===== src/rtl/local_ni_pkg.sv =====
// Shared flit format, productive-vector bit order and the route computation
// used to build PVLocal for flits entering the router's local port.
package local_ni_pkg;

    localparam int WIDTH_PORT = 16;
    localparam int WIDTH_PV   = 4;
    localparam int COORD_W    = 3;
    localparam int POS_X_DST  = 0;
    localparam int POS_Y_DST  = 3;

    // PV bit order, identical to what the router's allocator consumes
    localparam int PV_N = 0;
    localparam int PV_E = 1;
    localparam int PV_S = 2;
    localparam int PV_W = 3;

    function automatic logic [WIDTH_PV-1:0] route_comp(
        input logic                  valid,
        input logic [WIDTH_PORT-1:0] flit,
        input logic [COORD_W-1:0]    cur_x,
        input logic [COORD_W-1:0]    cur_y
    );
        logic [COORD_W-1:0]  dst_x;
        logic [COORD_W-1:0]  dst_y;
        logic [WIDTH_PV-1:0] pv;
        dst_x = flit[POS_X_DST +: COORD_W];
        dst_y = flit[POS_Y_DST +: COORD_W];
        pv    = '0;
        if (valid) begin
            pv[PV_N] = (dst_y < cur_y);
            pv[PV_E] = (dst_x > cur_x);
            pv[PV_S] = (dst_y > cur_y);
            pv[PV_W] = (dst_x < cur_x);
        end
        return pv;
    endfunction

endpackage


===== src/rtl/local_ni_fifo.sv =====
// Small synchronous FIFO with a combinational head; head reads as zero when
// empty so downstream logic never sees stale storage after reset.
module ni_fifo #(
    parameter int WIDTH = 16,
    parameter int DEPTH = 4
) (
    input  logic             clk,
    input  logic             rst,
    input  logic             push_i,
    input  logic             pop_i,
    input  logic [WIDTH-1:0] data_i,
    output logic [WIDTH-1:0] head_o,
    output logic             full_o,
    output logic             empty_o
);
    localparam int PTR_W = $clog2(DEPTH);

    logic [WIDTH-1:0] mem_q [DEPTH];
    logic [PTR_W-1:0] wr_ptr_q, wr_ptr_d;
    logic [PTR_W-1:0] rd_ptr_q, rd_ptr_d;
    logic [PTR_W:0]   count_q, count_d;
    logic             do_push, do_pop;

    assign empty_o = (count_q == '0);
    assign full_o  = (count_q == (PTR_W+1)'(DEPTH));
    assign head_o  = empty_o ? '0 : mem_q[rd_ptr_q];

    // When full, a push is only taken alongside a pop: the write lands in the
    // slot being vacated, which is still read combinationally this cycle.
    assign do_pop  = pop_i & ~empty_o;
    assign do_push = push_i & (~full_o | do_pop);

    always_comb begin
        wr_ptr_d = wr_ptr_q;
        rd_ptr_d = rd_ptr_q;
        if (do_push) wr_ptr_d = wr_ptr_q + PTR_W'(1);
        if (do_pop)  rd_ptr_d = rd_ptr_q + PTR_W'(1);
        count_d = count_q + {{PTR_W{1'b0}}, do_push} - {{PTR_W{1'b0}}, do_pop};
    end

    always_ff @(posedge clk or posedge rst) begin
        if (rst) begin
            wr_ptr_q <= '0;
            rd_ptr_q <= '0;
            count_q  <= '0;
        end else begin
            wr_ptr_q <= wr_ptr_d;
            rd_ptr_q <= rd_ptr_d;
            count_q  <= count_d;
        end
    end

    always_ff @(posedge clk) begin
        if (do_push) mem_q[wr_ptr_q] <= data_i;
    end

endmodule


===== src/rtl/local_ni.sv =====
// Local network interface for a bufferless router: gates injection on a free
// router input channel and buffers unconditionally ejected flits for the core.
module local_ni
    import local_ni_pkg::*;
#(
    parameter int                 INJ_DEPTH = 4,
    parameter int                 EJ_DEPTH  = 4,
    parameter int                 CNT_W     = 16,
    parameter logic [COORD_W-1:0] POS_X     = '0,
    parameter logic [COORD_W-1:0] POS_Y     = '0
) (
    input  logic                  clk,
    input  logic                  reset,
    input  logic [WIDTH_PORT-1:0] core_flit,
    input  logic                  core_valid,
    output logic                  core_ready,
    input  logic [WIDTH_PORT-1:0] dinW,
    input  logic [WIDTH_PORT-1:0] dinE,
    input  logic [WIDTH_PORT-1:0] dinS,
    input  logic [WIDTH_PORT-1:0] dinN,
    input  logic [WIDTH_PORT-1:0] dinBypass,
    output logic [WIDTH_PORT-1:0] dinLocal,
    output logic [WIDTH_PV-1:0]   PVLocal,
    input  logic [WIDTH_PORT-1:0] doutLocal,
    output logic [WIDTH_PORT-1:0] ej_flit,
    output logic                  ej_valid,
    input  logic                  ej_ready,
    output logic                  ej_overflow,
    output logic [CNT_W-1:0]      inj_stall
);
    logic                  inj_full, inj_empty, ej_full, ej_empty;
    logic [WIDTH_PORT-1:0] inj_head;
    logic                  free, push_inj, pop_inj;
    logic                  push_ej, pop_ej, drop_ej, ej_in;
    logic [CNT_W-1:0]      inj_stall_q, inj_stall_d;
    logic                  ej_overflow_q, ej_overflow_d;

    assign core_ready = ~inj_full & ~reset;
    assign push_inj   = core_valid & core_ready & (|core_flit);

    // A same-cycle ejection is deliberately not treated as freeing a channel.
    assign free    = ~(|dinW) | ~(|dinE) | ~(|dinS) | ~(|dinN) | ~(|dinBypass);
    assign pop_inj = ~inj_empty & free;

    ni_fifo #(.WIDTH(WIDTH_PORT), .DEPTH(INJ_DEPTH)) u_inj_fifo (
        .clk     (clk),
        .rst     (reset),
        .push_i  (push_inj),
        .pop_i   (pop_inj),
        .data_i  (core_flit),
        .head_o  (inj_head),
        .full_o  (inj_full),
        .empty_o (inj_empty)
    );

    always_comb begin
        dinLocal = '0;
        PVLocal  = '0;
        if (pop_inj) begin
            dinLocal = inj_head;
            PVLocal  = route_comp(~inj_empty, inj_head, POS_X, POS_Y);
        end
    end

    assign ej_in    = |doutLocal;
    assign ej_valid = ~ej_empty;
    assign pop_ej   = ej_valid & ej_ready;
    assign push_ej  = ej_in & (~ej_full | pop_ej);
    assign drop_ej  = ej_in & ej_full & ~pop_ej;

    ni_fifo #(.WIDTH(WIDTH_PORT), .DEPTH(EJ_DEPTH)) u_ej_fifo (
        .clk     (clk),
        .rst     (reset),
        .push_i  (push_ej),
        .pop_i   (pop_ej),
        .data_i  (doutLocal),
        .head_o  (ej_flit),
        .full_o  (ej_full),
        .empty_o (ej_empty)
    );

    always_comb begin
        inj_stall_d   = inj_stall_q;
        ej_overflow_d = ej_overflow_q | drop_ej;
        if (~inj_empty & ~free & ~(&inj_stall_q)) begin
            inj_stall_d = inj_stall_q + CNT_W'(1);
        end
    end

    always_ff @(posedge clk or posedge reset) begin
        if (reset) begin
            inj_stall_q   <= '0;
            ej_overflow_q <= 1'b0;
        end else begin
            inj_stall_q   <= inj_stall_d;
            ej_overflow_q <= ej_overflow_d;
        end
    end

    assign inj_stall   = inj_stall_q;
    assign ej_overflow = ej_overflow_q;

endmodule


===== config.mk =====
export PLATFORM = asap7
export DESIGN_NAME = local_ni
export DESIGN_NICKNAME = d
export VERILOG_FILES = /design/src/rtl/local_ni_pkg.sv /design/src/rtl/local_ni_fifo.sv /design/src/rtl/local_ni.sv
export SDC_FILE = /design/constraint.sdc
export NUM_CORES = 1
export LEC_CHECK = 0
export BUFFER_PORTS_ARGS = -buffer_cell BUFx2_ASAP7_75t_R
export CAP_MARGIN = 20
export CELL_PAD_IN_SITES_DETAIL_PLACEMENT = 2
export CELL_PAD_IN_SITES_GLOBAL_PLACEMENT = 2
export CORE_UTILIZATION = 36
export CORNER = TC
export CTS_CLUSTER_SIZE = 10
export DETAILED_ROUTE_END_ITERATION = 6
export PLACE_DENSITY_LB_ADDON = 0.08
export REMOVE_ABC_BUFFERS = 1
export SLEW_MARGIN = 20
export SYNTH_ARGS = -nofsm -noshare
export SYNTH_HDL_FRONTEND = slang
export SYNTH_SLANG_ARGS = --single-unit

===== constraint.sdc =====
# times in ps, capacitances in fF
create_clock -name clk -period 540 [get_ports clk]
set_input_delay 27 -clock clk [delete_from_list [all_inputs] [get_ports clk]]
set_output_delay 27 -clock clk [all_outputs]
set_load 1 [all_outputs]

==> results of run 1 <==
==> power by group through the flow <==
stage | Sequential (W) | Combinational, W | Clock, W
floorplan | 0.000807 | 0.000624 | 0
global placement | 0.000794 | 0.000775 | 0
detailed placement | 0.000795 | 0.000785 | 0
CTS | 0.000784 | 0.000802 | 0.000340
global route | 0.000794 | 0.000845 | 0.000349
finish | 0.000782 | 0.000794 | 0.000334
==> how the worst max path moves through the flow <==
stage,startpoint,end,slack [ps],cells past startpoint
2_1_floorplan,u_inj_fifo.rd_ptr_q[0],PVLocal[1],81,5
3_3_place_gp,inj_stall[1],inj_stall[7],128,7
3_5_place_dp,inj_stall[1],inj_stall[7],121,7
4_1_cts,u_inj_fifo.rd_ptr_q[1],PVLocal[1],109,7
5_1_grt,u_inj_fifo.rd_ptr_q[1],PVLocal[1],91,7
6_report,inj_stall[1],inj_stall[12],112,7
==> stage by stage <==
step	hold WS (ps)	power, W	setup slack [ps]	util	cells
3_3_place_gp	55.30	0.001569	127.5	0.4146	1142
5_1_grt	0.1953	0.001988	90.54	0.4511	1249
2_1_floorplan	33.78	0.001431	81.26	-	834
6_report	2.836	0.001911	112.4	0.4511	1249
3_5_place_dp	56.11	0.001580	121.2	0.4146	1142
4_1_cts	0.1936	0.001925	108.9	0.4509	1248
==> sequential cells by signal, indices dropped and copies added, names as in the netlist <==
register / flops
u_ej_fifo.count_q: 3
u_ej_fifo.wr_ptr_q: 2
inj_stall: 16
u_inj_fifo.rd_ptr_q: 2
u_ej_fifo.rd_ptr_q: 2
u_inj_fifo.wr_ptr_q: 2
ej_overflow: 1
u_inj_fifo.count_q: 3
u_inj_fifo.mem_q: 64
u_ej_fifo.mem_q: 64
==> placed cells by master, fill, tap and decap left out, drive strengths merged, types with 20 or more instances in the layout <==
master / instances
NOR2: 129
NAND2: 61
AND3: 20
DFFASRHQN: 31
AO21: 136
OR4: 25
DFFHQN: 128
XNOR2: 20
BUF: 278
OA21: 30
OA211: 60
TIEHI: 31
INV: 103
==> logic make-up (layout without fill, tap and decap cells) <==
kind of cell,after synthesis,after routing,share of synthesized area
and+or+nand+nor,284,284,0.2348
AOI/OAI and AO/OA,242,242,0.2164
DFF,159,159,0.4427
buffers and inverters,146,381,0.07260
xor gates and xnor gates,21,21,0.03091
other,2,33,0.0007892
adders and majority gates,1,1,0.001841
==> routing by layer <==
metal  vias to the layer above  wire [um]  part of all wire
M1                        3333          -                 -
M2                        4506       1084              0.41
M3                         314       1278              0.48
M4                         105        187             0.071
M5                           0         87             0.033
M6                           0          0                 0
M7                           -          0                 0
==> cell type report <==
class,instances,area (sq um),share of cell area
Multi-Input combinational cell,548,53.64,0.3933
Tap cell,128,3.732,0.02737
Timing Repair Buffer,255,18.82,0.1380
Clock inverter,9,0.8165,0.005986
Clock buffer,23,4.753,0.03485
Inverter,94,4.112,0.03014
Sequential cell,159,49.08,0.3598
Tie cell,33,1.443,0.01058
==> what timing repair did <==
item / CTS / global route
gates resized for setup: 0 / 0
hold endpoints to repair: 163 / 2
hold buffers: 74 / 1
==> critical path, cell delays in order, from the launching register on <==
cell	delay [ps]
DFFASRHQNx1	77
OR4x1	60
OR5x1	59
OR2x2	39
OR5x1	58
NAND3x2	46
OR5x1	41
XNOR2x2	24
==> flow_summary.yaml, run 1 <==
layout:
  fillers: 2010
  final_area_sq_um: 136.4
  nets: 1225
  antenna_cells: 0
  areaGrowthSynthToFinish_pct: 23.04
  drive_above_1_share: 0.3711
clocking:
  cts_num_sinks: 159
  postCtsSetupBuffers: 0
  cts_tree: "built"
  cts_root_buf: "BUFx4"
  clock_latency_ps: 86
  numCtsBuffers: 17
  clockBufferDepth: 2
  htreeDepth: 4
  clkSlewWorstSetupHoldPaths_ps: 19
critical_path:
  crit_type: "reg2reg"
  critPathMaxFanout: 15
  r2r-start: "inj_stall[1]"
  cp.arrival_ps: 493
  reg2reg_setup_slack_ps: 112
  cp-start-kind: "register"
  worstReg2RegEnd: "inj_stall[12]"
  critPathRequiredTime_ps: 605
  r2r_cells: 7
  crit_path_end_kind: "register"
detailed_routing:
  drt_iter0_drc: 149
  wl_per_cell_um: 2.111
  ant_nets: 0
  via_per_inst: 6.612
  firstDrtPassIters: 3
  route.detailed.drc: 0
  routed_wl_um: 2637
  routed-via-count: 8258
synth:
  synth_area_leaders: "DFFHQNx1, AO21x1, DFFASRHQNx1, NOR2x1, OA211x2"
  yosys.cell_count.top_type: "AO21x1"
  yosysUniqueCellTypes: 29
  syn_inst: 855
  ys_seq_elements: 159
  synth_top_area_share: 0.3367
  synth_commonest_cells: "AO21x1, NOR2x1, DFFHQNx1"
  async_reset_ff_frac: 0.1950
  syn_area_sq_um: 110.9
  synthFlopType: "DFFHQNx1"
  ys_warn_count: 1
  yosysTopAreaCell: "DFFHQNx1"
  syn_avg_cell_area_sq_um: 0.1297
  ys_seq_area_frac: 0.4427
sta:
  finalSetupViolCount: 0
  rsz0062_at_grt: "false"
  final.period_utilization: 0.7919
  worst_pin_slew_ps: 217.5
  hold_viol: 0
  clock.fmax_mhz: 2339
  finalMaxSlewViolations: 0
  maxSlewHeadroom: 0.3205
  min_period_ps: 427.6
  clock_skew_ps: 6.251
  setup_tns_ps: 0
global_routing:
  grt.overflow.total: 0
  grt.busiest_layer: "M2"
  grt_pass1_vias: 8249
  use_m3: 0.1743
  grt_use_m4: 0.03470
  use_m2: 0.1830
  grt_start_max_net_pins: 66
  grt_first_pass_wirelength_um: 4196
  track_usage: 0.08540
placed_design:
  gp_congestion: 0.5417
  dp_hpwl_um: 1769
  place_area_sq_um: 125.4
  port-buffer-count: 168
floorplanning:
  die_h_um: 19.55
  die-area_sq_um: 382.1
  dieWidth_um: 19.55
  row_count: 64
  initial_core_util: 0.3667
  pin_count: 171
  core-area_sq_um: 302.3
power_and_ir_drop:
  internal_power_w: 0.001277
  p_leak_nw: 109.6
  pwr-share-comb: 0.416
  power.density_nw_per_um2: 14010
  p_switching_w: 0.0006334
  seq_power_share: 0.409
  peakVddDrop_uv: 3584
  clock_power_share: 0.175
  netSwitchingFraction: 0.3315
flow_run:
  maxCapViolCount: 0
status:
  status: "completed"
hold_path:
  hold_class: "in2reg"
  holdPathEnd: "u_inj_fifo.mem_q[1][1]"
  holdPathStages: 4
  worstHoldStart: "core_flit[1]"
(Power assumes the default switching activity.)
==> run 2, diff against run 1 <==
--- a/config.mk
+++ b/config.mk
@@ -5,11 +5,12 @@
 export SDC_FILE = /design/constraint.sdc
 export NUM_CORES = 1
 export LEC_CHECK = 0
+export ABC_AREA = 1
 export BUFFER_PORTS_ARGS = -buffer_cell BUFx2_ASAP7_75t_R
 export CAP_MARGIN = 20
 export CELL_PAD_IN_SITES_DETAIL_PLACEMENT = 2
 export CELL_PAD_IN_SITES_GLOBAL_PLACEMENT = 2
-export CORE_UTILIZATION = 36
+export CORE_UTILIZATION = 37
 export CORNER = TC
 export CTS_CLUSTER_SIZE = 10
 export DETAILED_ROUTE_END_ITERATION = 6
==> constraint.sdc (replaced) <==
# times in ps, capacitances in fF
create_clock -name clk -period 430 [get_ports clk]
set_input_delay 21.5 -clock clk [delete_from_list [all_inputs] [get_ports clk]]
set_output_delay 21.5 -clock clk [all_outputs]
set_load 1 [all_outputs]
==> run 2 against run 1 <==
Against the previous run: sequential power is 22% higher; clock power up 22%; combinational power increased by 34%; largest cell class unchanged; cell area rose by 7.1%.
==> flow_summary.yaml, run 2 <==
critical_path:
  reg2reg_setup_slack_ps: 52
  critPathMaxFanout: 21
  cp_cell_sequence: "INVx1 > BUFx3 > AO21x1 > AO21x1 > NAND2x1 > INVx1 > AND3x1 > NOR2x1 > BUFx2"
  crit_type: "reg2out"
  crit_path_end_kind: "output port"
  r2r_cells: 10
  max_stage_delay_ps: 64
  worstReg2RegEnd: "u_inj_fifo.mem_q[3][13]"
  cpMaxStageDelayCell: "DFFASRHQNx1"
  cp-start-kind: "register"
  cp.arrival_ps: 363
  r2r-start: "u_inj_fifo.count_q[1]"
  critPathRequiredTime_ps: 409
global_routing:
  track_usage: 0.09091
  grt_pass1_vias: 9047
  grt_first_pass_wirelength_um: 4514
  grt.overflow.total: 0
  grt_start_max_net_pins: 34
sta:
  clock_skew_ps: 6.826
  finalMaxSlewViolations: 0
  rsz0062_at_grt: "false"
  final.period_utilization: 0.8946
  finalSetupViolCount: 0
  clock.fmax_mhz: 2599
  hold_viol: 0
  holdWs_ps: 6.378
  worst_pin_slew_ps: 162.8
  maxSlewHeadroom: 0.4913
  min_period_ps: 384.7
  setup_tns_ps: 0
floorplanning:
  initial_core_util: 0.3743
  pin_count: 171
  die_h_um: 19.71
  die-area_sq_um: 388.3
  row_count: 65
  core-area_sq_um: 309.9
  dieWidth_um: 19.71
hold_path:
  worstHoldStart: "core_flit[11]"
  holdPathEnd: "u_inj_fifo.mem_q[0][11]"
  hold_class: "in2reg"
  holdPathStages: 4
clocking:
  hold_buffers: 130
  ctsResizeCount: 0
  clockBufferDepth: 2
  cts_tree: "built"
  numCtsBuffers: 17
  clkSlewWorstSetupHoldPaths_ps: 16
  cts_num_sinks: 159
  postCtsSetupBuffers: 0
  clock_latency_ps: 87
  cts_root_buf: "BUFx4"
  htreeDepth: 4
synth:
  ys_warn_count: 1
  yosysUniqueCellTypes: 33
  syn_inst: 873
  synth_top_area_share: 0.3218
  yosys.cell_count.top_type: "AO21x1"
  synth_commonest_cells: "AO21x1, DFFHQNx1, NAND2x1"
  syn_area_sq_um: 116.0
  synthFlopType: "DFFHQNx1"
  ys_seq_elements: 159
  yosysTopAreaCell: "DFFHQNx1"
  syn_avg_cell_area_sq_um: 0.1329
  synth_area_leaders: "DFFHQNx1, AO21x1, DFFASRHQNx1, NAND2x1, NOR2x1"
  async_reset_ff_frac: 0.1950
  ys_seq_area_frac: 0.4231
detailed_routing:
  drt_iter0_drc: 94
  route.detailed.drc: 0
  firstDrtPassIters: 3
  via_per_inst: 6.502
  ant_nets: 0
  wl_per_cell_um: 2.138
  routed-via-count: 8667
  routed_wl_um: 2850
layout:
  areaGrowthSynthToFinish_pct: 25.97
  final_cells: 1333
  nets: 1307
  fillers: 2095
  antenna_cells: 0
  final_cell_mix: "BUFx2, AO21x1, DFFHQNx1"
  final_common_cell: "BUFx2"
  drive_above_1_share: 0.4098
power_and_ir_drop:
  p_leak_nw: 120.4
  peakVddDrop_uv: 4011
  total_power_w: 0.002422
  power.density_nw_per_um2: 16570
placed_design:
  port-buffer-count: 168
  dp_hpwl_um: 1847
  gp_congestion: 0.5355
  dp_cells: 1171
flow_run:
  maxCapViolCount: 0
status:
  status: "completed"
[run 2: cell count changes in the layout (fill, tap and decap cells not counted), moves of 43 or more]
cell / before / now
OA21x2: 30 / 82
OA211x2: 60 / 0
INVx1: 94 / 45
NAND2x1: 61 / 108
BUFx2: 244 / 300
AO21x1: 136 / 179
[run 2: area by class of cell]
class / instances / area, sq um / area share
Timing Repair Buffer: 317 / 23.44 / 0.1604
Clock inverter: 11 / 1.137 / 0.007783
Clock buffer: 21 / 4.389 / 0.03003
Sequential cell: 159 / 49.08 / 0.3359
Tap cell: 130 / 3.791 / 0.02594
Inverter: 50 / 2.289 / 0.01567
Tie cell: 33 / 1.443 / 0.009878
Multi-Input combinational cell: 612 / 60.55 / 0.4144
[run 2: logic make-up after synthesis]
kind of cell,share of synthesized area
AOI/OAI and AO/OA,0.2562
and+or+nand+nor,0.2295
DFF,0.4231
buffers and inverters,0.05417
xor gates and xnor gates,0.03457
other,0.0007541
adders and majority gates,0.001760
[run 2: critical path, delay by kind of cell, from the launching register on]
kind | cells | cell delay, ps
DFF | 1 | 64
AOI/OAI and AO/OA | 2 | 42
and+or+nand+nor | 3 | 50
buffers and inverters | 4 | 119
[run 2: where the power goes]
group | internal (W) | switching [W]
combinational | 0.000577 | 0.000484
clock | 0.000225 | 0.000183
sequential | 0.000801 | 0.000151
total | 0.00160 | 0.000818
[run 2: worst max path at each step]
stage                     to  slack (ps)                    from
2_1_floorplan  inj_stall[11]          13            inj_stall[0]
3_3_place_gp    inj_stall[5]          68            inj_stall[0]
5_1_grt           PVLocal[1]          26  u_inj_fifo.rd_ptr_q[0]
3_5_place_dp    inj_stall[5]          60            inj_stall[0]
6_report          PVLocal[1]          45  u_inj_fifo.rd_ptr_q[0]
4_1_cts           PVLocal[1]          38  u_inj_fifo.rd_ptr_q[0]
[run 2: layer usage]
metal	track usage	routed length, um	up-vias
M6	0	0	0
M4	0.02731	166	146
M2	0.1931	1125	4703
M1	-	-	3494
M3	0.1891	1403	324
M5	0.03305	154	0
M7	0	0	-
[run 2: stage by stage]
stage / area, sq um / setup slack [ps] / util
floorplan: 113.4 / 12.76 / -
detailed placement: 131.1 / 60.20 / 0.4231
global route: 146.1 / 26.38 / 0.4715
global placement: 131.1 / 67.85 / 0.4231
finish: 146.1 / 45.30 / 0.4715
CTS: 146.1 / 38.17 / 0.4715
